$ cat src/rtl/ahb_rr_master_arbiter_pkg.sv
// Shared types and defaults for the round-robin AHB master arbiter.
package ahb_rr_master_arbiter_pkg;

    typedef enum logic [1:0] {
        ST_IDLE = 2'd0,
        ST_ADDR = 2'd1,
        ST_DATA = 2'd2
    } state_t;

    localparam int DEF_TIMEOUT    = 16;
    localparam int AHB_ADDR_WIDTH = 32;
    localparam int AHB_DATA_WIDTH = 32;

endpackage

$ cat src/rtl/ahb_rr_master_arbiter_rr_pick.sv
// Combinational round-robin picker: first set request at or after i_ptr, wrapping.
module ahb_rr_master_arbiter_rr_pick #(
    parameter  int N  = 2,
    localparam int PW = $clog2(N)
) (
    input  logic [N-1:0]  i_req,
    input  logic [PW-1:0] i_ptr,
    output logic [N-1:0]  o_onehot,
    output logic [PW-1:0] o_idx,
    output logic          o_any
);

    logic [PW-1:0] w_k;

    // Scan from farthest to nearest so the requester closest to i_ptr wins.
    always_comb begin
        o_onehot = '0;
        o_idx    = '0;
        o_any    = 1'b0;
        w_k      = '0;
        for (int i = N - 1; i >= 0; i--) begin
            w_k = PW'((int'(i_ptr) + i) % N);
            if (i_req[w_k]) begin
                o_onehot      = '0;
                o_onehot[w_k] = 1'b1;
                o_idx         = w_k;
                o_any         = 1'b1;
            end
        end
    end

endmodule

$ cat src/rtl/ahb_rr_master_arbiter.sv
// Round-robin arbiter sequencing one non-pipelined AHB transfer at a time
// (IDLE -> ADDR -> DATA) with a wait-state timeout on the DATA phase.
module ahb_rr_master_arbiter
    import ahb_rr_master_arbiter_pkg::*;
#(
    parameter int NUM_MST = 2,
    parameter int ADDR_W  = AHB_ADDR_WIDTH,
    parameter int DATA_W  = AHB_DATA_WIDTH,
    parameter int TIMEOUT = DEF_TIMEOUT
) (
    input  logic                    clk,
    input  logic                    rst,
    input  logic [NUM_MST-1:0]      req_i,
    input  logic [NUM_MST*ADDR_W-1:0] req_addr_i,
    input  logic [NUM_MST*DATA_W-1:0] req_wdata_i,
    input  logic [NUM_MST-1:0]      req_write_i,
    output logic [NUM_MST-1:0]      gnt_o,
    output logic [NUM_MST-1:0]      done_o,
    output logic [DATA_W-1:0]       rdata_o,
    output logic                    err_o,
    output logic                    hsel,
    output logic [ADDR_W-1:0]       haddr_m2s,
    output logic [DATA_W-1:0]       hdata_m2s,
    output logic                    hwrite,
    input  logic                    hready,
    input  logic                    hresp,
    input  logic [DATA_W-1:0]       hrdata
);

    localparam int PW = $clog2(NUM_MST);
    localparam int CW = $clog2(TIMEOUT);

    state_t              r_state;
    logic [PW-1:0]       r_ptr;
    logic [PW-1:0]       r_win;
    logic [ADDR_W-1:0]   r_addr;
    logic [DATA_W-1:0]   r_wdata;
    logic                r_write;
    logic                r_dphase;
    logic [CW-1:0]       r_wait;

    logic [NUM_MST-1:0]  w_onehot;
    logic [PW-1:0]       w_idx;
    logic                w_any;
    logic [NUM_MST-1:0]  w_done_oh;
    logic [ADDR_W-1:0]   w_addr  [NUM_MST];
    logic [DATA_W-1:0]   w_wdata [NUM_MST];

    for (genvar k = 0; k < NUM_MST; k++) begin : g_unpack
        assign w_addr[k]  = req_addr_i[k*ADDR_W +: ADDR_W];
        assign w_wdata[k] = req_wdata_i[k*DATA_W +: DATA_W];
    end

    assign w_done_oh = NUM_MST'(1) << r_win;

    ahb_rr_master_arbiter_rr_pick #(.N(NUM_MST)) u_pick (
        .i_req    (req_i),
        .i_ptr    (r_ptr),
        .o_onehot (w_onehot),
        .o_idx    (w_idx),
        .o_any    (w_any)
    );

    always_ff @(posedge clk) begin
        if (rst) begin
            r_state   <= ST_IDLE;
            r_ptr     <= '0;
            r_win     <= '0;
            r_addr    <= '0;
            r_wdata   <= '0;
            r_write   <= 1'b0;
            r_dphase  <= 1'b0;
            r_wait    <= '0;
            gnt_o     <= '0;
            done_o    <= '0;
            rdata_o   <= '0;
            err_o     <= 1'b0;
            hsel      <= 1'b0;
            haddr_m2s <= '0;
            hdata_m2s <= '0;
            hwrite    <= 1'b0;
        end else begin
            gnt_o  <= '0;
            done_o <= '0;
            case (r_state)
                ST_IDLE: begin
                    if (w_any) begin
                        gnt_o   <= w_onehot;
                        r_win   <= w_idx;
                        r_addr  <= w_addr[w_idx];
                        r_wdata <= w_wdata[w_idx];
                        r_write <= req_write_i[w_idx];
                        r_ptr   <= (w_idx == PW'(NUM_MST - 1)) ? '0 : w_idx + PW'(1);
                        r_state <= ST_ADDR;
                    end
                end
                ST_ADDR: begin
                    hsel      <= 1'b1;
                    haddr_m2s <= r_addr;
                    hwrite    <= r_write;
                    r_wait    <= '0;
                    r_dphase  <= 1'b0;
                    r_state   <= ST_DATA;
                end
                ST_DATA: begin
                    hdata_m2s <= r_write ? r_wdata : '0;
                    r_dphase  <= 1'b1;
                    // First DATA edge only launches write data; hready is sampled from the next edge on.
                    if (r_dphase) begin
                        if (hready) begin
                            done_o  <= w_done_oh;
                            err_o   <= hresp;
                            rdata_o <= r_write ? '0 : hrdata;
                            hsel    <= 1'b0;
                            r_state <= ST_IDLE;
                        end else if (r_wait == CW'(TIMEOUT - 1)) begin
                            done_o  <= w_done_oh;
                            err_o   <= 1'b1;
                            rdata_o <= '0;
                            hsel    <= 1'b0;
                            r_state <= ST_IDLE;
                        end else begin
                            r_wait <= r_wait + CW'(1);
                        end
                    end
                end
                default: r_state <= ST_IDLE;
            endcase
        end
    end

endmodule
$ cat config.mk
export PLATFORM = ihp-sg13g2
export DESIGN_NAME = ahb_rr_master_arbiter
export DESIGN_NICKNAME = d
export VERILOG_FILES = /design/src/rtl/ahb_rr_master_arbiter_pkg.sv /design/src/rtl/ahb_rr_master_arbiter_rr_pick.sv /design/src/rtl/ahb_rr_master_arbiter.sv
export SDC_FILE = /design/constraint.sdc
export NUM_CORES = 1
export LEC_CHECK = 0
export BUFFER_PORTS_ARGS = -buffer_cell sg13g2_buf_2
export CORE_ASPECT_RATIO = 0.5
export CORE_MARGIN = 35
export CORE_UTILIZATION = 40
export CTS_CLUSTER_SIZE = 6
export DETAILED_ROUTE_END_ITERATION = 6
export PLACE_DENSITY = 0.68
export SYNTH_ARGS = -nofsm -noshare
export SYNTH_HDL_FRONTEND = slang
export SYNTH_SLANG_ARGS = --single-unit
$ cat constraint.sdc
create_clock -name clk -period 0.95 [get_ports clk]
set_input_delay 0.19 -clock clk [delete_from_list [all_inputs] [get_ports clk]]
set_output_delay 0.19 -clock clk [all_outputs]
set_load 0.02 [all_outputs]
==> results of run 1 <==
area by class of cell:
class | instances | area, sq um | area share
clock buffer | 49 | 1504 | 0.06319
timing repair buffer | 532 | 7105 | 0.2985
multi-input combinational | 544 | 5108 | 0.2146
sequential | 177 | 8676 | 0.3645
inverter | 6 | 45.36 | 0.001905
clock inverter | 15 | 81.65 | 0.003430
tie | 177 | 1285 | 0.05396
where the power goes:
| part | internal [mW] | switching [mW] |
|---|---|---|
| combinational | 1.54 | 1.14 |
| clock | 5.04 | 2.50 |
| sequential | 10.6 | 0.128 |
worst max-delay path: cells and delay by family (launching register included):
| family | cells | cell delay, ns |
|---|---|---|
| DFF | 1 | 0.18 |
| AOI/OAI and AO/OA | 2 | 0.26 |
| and+or+nand+nor | 2 | 0.28 |
| buffers and inverters | 2 | 0.22 |
sequential cells by signal (all words and copies together), names as in the netlist, 4 cells and up:
name       count
r_wait         4
rdata_o       32
r_addr        32
hdata_m2s     32
haddr_m2s     32
r_wdata       32
cells in the final DEF, fill, tap and decap left out, types with 8 or more instances in the layout:
cell           count
a21oi_1          103
buf_2            298
buf_8             75
nand3_1           68
nand2b_1          34
buf_1             64
nor2b_1            8
inv_1             20
a21oi_2           34
a22oi_1           65
dlygate4sd3_1     90
nand2_2           35
nand2_1          134
dfrbpq_1         174
o21ai_1           36
buf_4              8
buf_16            46
tiehi            177
repair_timing:
item	in CTS	in global routing
hold buffers	89	1
pin swaps	66	107
hold endpoints to repair	89	1
setup buffers	12	16
endpoints found under the setup margin	133	163
gates resized for setup	105	74
logic make-up after synthesis:
family	count (synthesis)	share of synthesized area
other	1	0.0005061
buffers and inverters	82	0.06250
AND/OR/NAND/NOR	305	0.1725
flip-flops	177	0.6047
AO/OA/AOI/OAI	239	0.1599
routing by layer:
metal	up-vias	global-route usage	part of all wire
Metal2	3655	0.2329	0.63
Metal4	2	0.005046	0.044
Metal3	273	0.1003	0.33
Metal5	-	0	0.000067
Metal1	4143	-	-
worst max path at each step:
stage | startpoint | endpoint | depth (start not counted)
3_3_place_gp | r_state[1]$_SDFFE_PP0P_ | r_wdata[3]$_SDFFE_PP0P_ | 6
3_5_place_dp | r_state[1]$_SDFFE_PP0P_ | r_addr[21]$_SDFFE_PP0P_ | 6
2_1_floorplan | r_wait[0]$_SDFFE_PP0P_ | rdata_o[0]$_SDFFE_PP0P_ | 7
6_report | r_wait[1]$_SDFFE_PP0P_ | rdata_o[17]$_SDFFE_PP0P_ | 6
4_1_cts | r_state[1]$_SDFFE_PP0P_ | rdata_o[8]$_SDFFE_PP0P_ | 6
5_1_grt | r_state[0]$_SDFFE_PP0P_ | rdata_o[17]$_SDFFE_PP0P_ | 6
==> qor.txt, run 1 <==
Power Dens Cells - 878.7 nW/um^2
cell with the most instances after synthesis - dfrbpq_1
outcome - complete, but fails checks
Yosys reg bits - 177
clock skew - 0.003725 ns
worst hold endpoint - r_addr[27]$_SDFFE_PP0P_
Clock Sinks - 177
min cycle time layout - 1.080 ns
actual slew at the worst max-slew pin - 0.2041 ns
ys flop type - dfrbpq_1
Slowest-stage cell, CP - dfrbpq_1
Worst R2R Setup Slack - -0.13 ns
LEAKAGE - 899.2 nW
Max-slew headroom - 0.9186
drt pass-1 iters - 4
post-detail-place hpwl - 34,460 microns
Crit Path Category - flip-flop to flip-flop
CTS Buf Count - 49
worst slack, placed - -0.1582 ns
# nets final - 1,655
design area - 23,800 sq um
Max Cap Violations - 0
Mapped Cells - 804
Ys Warns - 1
RSZ-0062 raised after global routing - true
synth unique cells - 24
largest net degree at the start of global routing - 17
# Taps - 0
top-area cell type share of the netlist area - 0.6047
Hold WC Path Type - primary input to flip-flop
port buffer count - 270
Slew Limit Fails - 0
worst path required time - 1.18 ns
# diodes - 0
critical path arrival - 1.31 ns
CTS clk-pin slew, worst paths - 0.03 ns
Crit path largest cell delay - 0.18 ns
crit-path cells - nand4_1 -> a21oi_2 -> buf_8 -> buf_2 -> nand3_1 -> o21ai_1
setup tns final - -3.831 ns
Syn Std Cell Area - 14,340 sq um
final hold violations - 0
total grt overflow - 0
CTS root buf - buf_8
Detail Route Metal3 WL - 14,680 microns
Via Count - 8,073
Ports - 271
Fmax - 925.6 MHz
number of antenna violations at the first check in global routing - 0
TritonCTS clock tree - built
sequential-to-total area share from yosys stat - 0.6047
GRT Total Usage - 0.08116
die area - 68,870 sq um
later-pin clock latency in the skew report - 0.37 ns
FF-to-FF End - rdata_o[17]$_SDFFE_PP0P_
Core Region - 34,360 sq um
via/cell ratio - 5.382
row count - 34
Critical R2R Launch - r_wait[1]$_SDFFE_PP0P_
final setup fails - 118
failing checks - fanout limit, setup timing
hold slack - 0.01289 ns
worst vdd ir - 34,390 uV
Final GP Congestion - 0.5501
syn avg cell area - 17.84 sq um
dpl cell area - 19,110 sq um
top cells by area, synth - dfrbpq_1 60%, a21oi_1 8.6%, nand2_1 8.6%, a22oi_1 4.9%, nand3_1 4.3%
initial DRC count - 691
Worst Path Max Fanout - 4
DRT Metal2 WL - 28,370 microns
placed insts - 1,322
Die Y - 203.9 microns
DR WL Metal4 - 1969 microns
htree depth - 5
Min-Delay Path Depth - 3
Startpoint Class - flip-flop
critical path capture point type - flip-flop
beginning of the worst hold path - req_addr_i[27]
Final Non-Filler Cells - 1,500
WL final - 45,020 microns
DRC - 0
post-route ant nets - 0
max-fanout violation count - 1
fillers - 1,516
final worst slack - -0.1304 ns
width of the die - 337.8 microns
vias in the first global route - 8,235
leading area contributor after synthesis - dfrbpq_1
R2R cell count - 6
P&R area growth vs syn - 65.97%
initial cell density of the core - 0.4174
layout cell share with drive strength beyond 1 - 0.3393
clock buffer depth - 3
global-route wire length before repair - 63,410 microns
Tot Pwr - 20.92 mW
Post-synth top cells - 177 x dfrbpq_1, 169 x nand2_1, 136 x a21oi_1
final core occ - 0.6928
routed len/inst - 30.02 microns
crit share post-route - 1.137
No activity file was read; power rests on OpenSTA's default activity.
==> run 2, diff against run 1 <==
--- a/config.mk
+++ b/config.mk
@@ -12,4 +12,5 @@
 export CTS_CLUSTER_SIZE = 6
 export DETAILED_ROUTE_END_ITERATION = 6
+export GPL_TIMING_DRIVEN = 0
 export PLACE_DENSITY = 0.68
 export SYNTH_ARGS = -nofsm -noshare
==> constraint.sdc (replaced) <==
create_clock -name clk -period 0.95 [get_ports clk]
set_input_delay 0.095 -clock clk [delete_from_list [all_inputs] [get_ports clk]]
set_output_delay 0.095 -clock clk [all_outputs]
set_load 0.02 [all_outputs]
==> run 2 against run 1 <==
Against the previous run:
- the run still ends with fanout limit, setup timing unresolved
- clock power is 3.3% higher
- via count rose by 24%
- routed wire length up 41%
- first-iteration DRC count increased by 65%
- clock-buffer cell count is the same
- core utilization rose by 9.8 points
- fmax decreased by 15%
- worst hold slack better by 0.086 ns
- combinational power rose by 48%
- sequential cell count unchanged
- die area did not move
- sequential share of layout area shrank 4.5 points
- critical path type unchanged
- largest cell class is now non-clock buffers
- highest routed layer unchanged
==> qor.txt, run 2 (synthesized netlist as in run 1, its figures left out) <==
vias in the first global route - 9,029 (+9.6%)
Detail Route Metal3 WL - 20,970 microns (+43%)
FF-to-FF End - rdata_o[25]$_SDFFE_PP0P_
Power Dens Cells - 828.0 nW/um^2 (-5.8%)
Max Cap Violations - 0 (unchanged)
worst vdd ir - 13,220 uV (-62%)
most common cell after layout, fill and taps aside - buf_2
Ports - 271 (unchanged)
actual slew at the worst max-slew pin - 0.3252 ns (+0.1211 ns)
final setup fails - 177 (+50%)
total grt overflow - 0 (unchanged)
Top Metal Used - Metal5
Via Count - 9,997 (+24%)
post-route ant nets - 0 (unchanged)
initial DRC count - 1,142 (+65%)
crit share post-route - 1.338 (+0.2004)
largest net degree at the start of global routing - 17 (unchanged)
final hold violations - 0 (unchanged)
WL final - 63,400 microns (+41%)
crit-path cells - buf_8 -> nand4_1 -> buf_4 -> a21oi_2 -> buf_8 -> buf_16 -> buf_16 -> nand3_1 -> o21ai_1
Slowest-stage cell, CP - dfrbpq_1
DRC - 0 (unchanged)
commonest non-fill, non-tap cells in the layout - 283 x buf_2, 177 x tiehi, 173 x dfrbpq_1, 164 x dlygate4sd3_1
Worst Path Max Fanout - 8 (+4)
Worst R2R Setup Slack - -0.32 ns (-0.19 ns)
Max-slew headroom - 0.8703 (-0.04829)
critical path arrival - 1.50 ns (+0.19 ns)
die area - 68,870 sq um (unchanged)
setup tns final - -31.81 ns (-27.98 ns)
CTS clk-pin slew, worst paths - 0.04 ns (about the same)
Clock Sinks - 177 (unchanged)
CP bufs+invs - 5 (+3)
# nets final - 1,759 (+6.3%)
Hold WC Path Type - primary input to flip-flop
Tot Pwr - 22.50 mW (+7.6%)
width of the die - 337.8 microns (unchanged)
failing checks - fanout limit, setup timing
worst hold endpoint - hdata_m2s[11]$_SDFFE_PP0P_
Min-Delay Path Depth - 3 (unchanged)
GRT Total Usage - 0.09594 (+0.01478)
global-route wire length before repair - 74,620 microns (+18%)
beginning of the worst hold path - rst
outcome - complete, but fails checks
layout cell share with drive strength beyond 1 - 0.3878 (+0.04845)
RSZ-0062 raised after global routing - true
htree depth - 5 (unchanged)
fillers - 1,048 (-31%)
switch share - 0.2024 (+0.02210)
Slew Limit Fails - 0 (unchanged)
later-pin clock latency in the skew report - 0.38 ns (about the same)
hold slack - 0.09922 ns (+0.08633 ns)
row count - 34 (unchanged)
Seq pwr share - 0.477 (-0.034)
via/cell ratio - 6.233 (+16%)
DRT Metal2 WL - 34,660 microns (+22%)
LEAKAGE - 821.0 nW (-8.7%)
dpl cell area - 18,610 sq um (-2.6%)
crit-path leading delay family - buffers and inverters
Gate power share - 0.176 (+0.048)
Core Region - 34,360 sq um (unchanged)
port buffer count - 269 (-0.37%)
final worst slack - -0.3207 ns (-0.1904 ns)
critical path capture point type - flip-flop
Die Y - 203.9 microns (unchanged)
Fmax - 786.9 MHz (-15%)
DR WL Metal4 - 7625 microns (+290%)
CTS root buf - buf_8
# diodes - 0 (unchanged)
design area - 27,180 sq um (+14%)
number of antenna violations at the first check in global routing - 0 (unchanged)
# Taps - 0 (unchanged)
worst path required time - 1.18 ns (about the same)
clock buffer depth - 3 (unchanged)
Startpoint Class - flip-flop
CTS Buf Count - 49 (unchanged)
Crit Path Category - flip-flop to flip-flop
P&R area growth vs syn - 89.49%
post-detail-place hpwl - 36,200 microns (+5.1%)
max-fanout violation count - 1 (unchanged)
routed len/inst - 39.53 microns (+32%)
Clock power frac - 0.347 (-0.014)
min cycle time layout - 1.271 ns (+0.1904 ns)
Psw - 4.554 mW (+21%)
clock skew - 0.01049 ns (+0.006769 ns)
R2R cell count - 9 (+3)
Critical R2R Launch - r_wait[0]$_SDFFE_PP0P_
Crit path largest cell delay - 0.21 ns (+0.03 ns)
internal power - 17.95 mW (+4.7%)
drt pass-1 iters - 4 (unchanged)
TritonCTS clock tree - built
Final GP Congestion - 0.5508 (+0.13%)
initial cell density of the core - 0.4174 (unchanged)
==> run 2: cell count changes in the layout (fill, tap and decap cells not counted), sizes merged <==
cell	previous run	this run
buf	491	521
dlygate4sd3	90	164
==> run 2: metal layers <==
| metal | vias up | track usage |
|---|---|---|
| Metal1 | 4357 | - |
| Metal2 | 4847 | 0.2711 |
| Metal3 | 771 | 0.1167 |
| Metal4 | 22 | 0.01252 |
| Metal5 | - | 0 |
==> run 2: timing repair <==
action	CTS	global route
setup buffers	50	27
pin swaps	124	125
hold endpoints to repair	99	0
setup endpoints to repair	171	177
resized for setup	276	223
hold buffers	164	0
==> run 2: power by group through the flow <==
stage	registers [mW]	logic (mW)	clock network, mW
global route	10.7	4.10	8.11
detailed placement	10.8	1.58	0
floorplan	10.8	0.841	0
global placement	10.8	1.44	0
finish	10.7	3.97	7.80
CTS	10.7	3.10	7.61
==> run 2: how the worst max path moves through the flow <==
stage / startpoint / end / slack [ns] / depth (start not counted)
floorplan: r_wait[0]$_SDFFE_PP0P_ / rdata_o[0]$_SDFFE_PP0P_ / -0.02 / 7
global placement: r_state[1]$_SDFFE_PP0P_ / done_o[1]$_SDFF_PP0_ / -0.17 / 6
detailed placement: r_state[1]$_SDFFE_PP0P_ / rdata_o[26]$_SDFFE_PP0P_ / -0.93 / 9
CTS: r_state[1]$_SDFFE_PP0P_ / rdata_o[26]$_SDFFE_PP0P_ / -0.22 / 9
global route: r_wait[0]$_SDFFE_PP0P_ / rdata_o[25]$_SDFFE_PP0P_ / -0.41 / 9
finish: r_wait[0]$_SDFFE_PP0P_ / rdata_o[25]$_SDFFE_PP0P_ / -0.32 / 9
==> run 2: cell type report <==
class / instances / area [sq um] / share of cell area
flip-flops and latches: 177 / 8678 / 0.3193
clock buffers: 49 / 1504 / 0.05534
clock inverters: 15 / 81.65 / 0.003004
tie cells: 177 / 1285 / 0.04727
plain buffers: 67 / 1595 / 0.05868
multi-input cells: 544 / 5485 / 0.2018
repair buffers: 569 / 8490 / 0.3124
inverters: 6 / 59.88 / 0.002203
==> run 2: tightest hold or removal path: cells and delay by family <==
family | cells | cell delay [ns]
AOI/OAI and AO/OA | 1 | 0.04
buffers and inverters | 2 | 0.27
==> run 2: stage by stage <==
step / instances / worst slack (ns) / util
after global routing: 1604 / -0.4097 / 0.7909
final: 1604 / -0.3207 / 0.7909
after global placement: 1249 / -0.1717 / 0.5275
after detailed placement: 1316 / -0.9275 / 0.5417
after CTS: 1588 / -0.2218 / 0.7418
after floorplan: 980 / -0.02072 / -
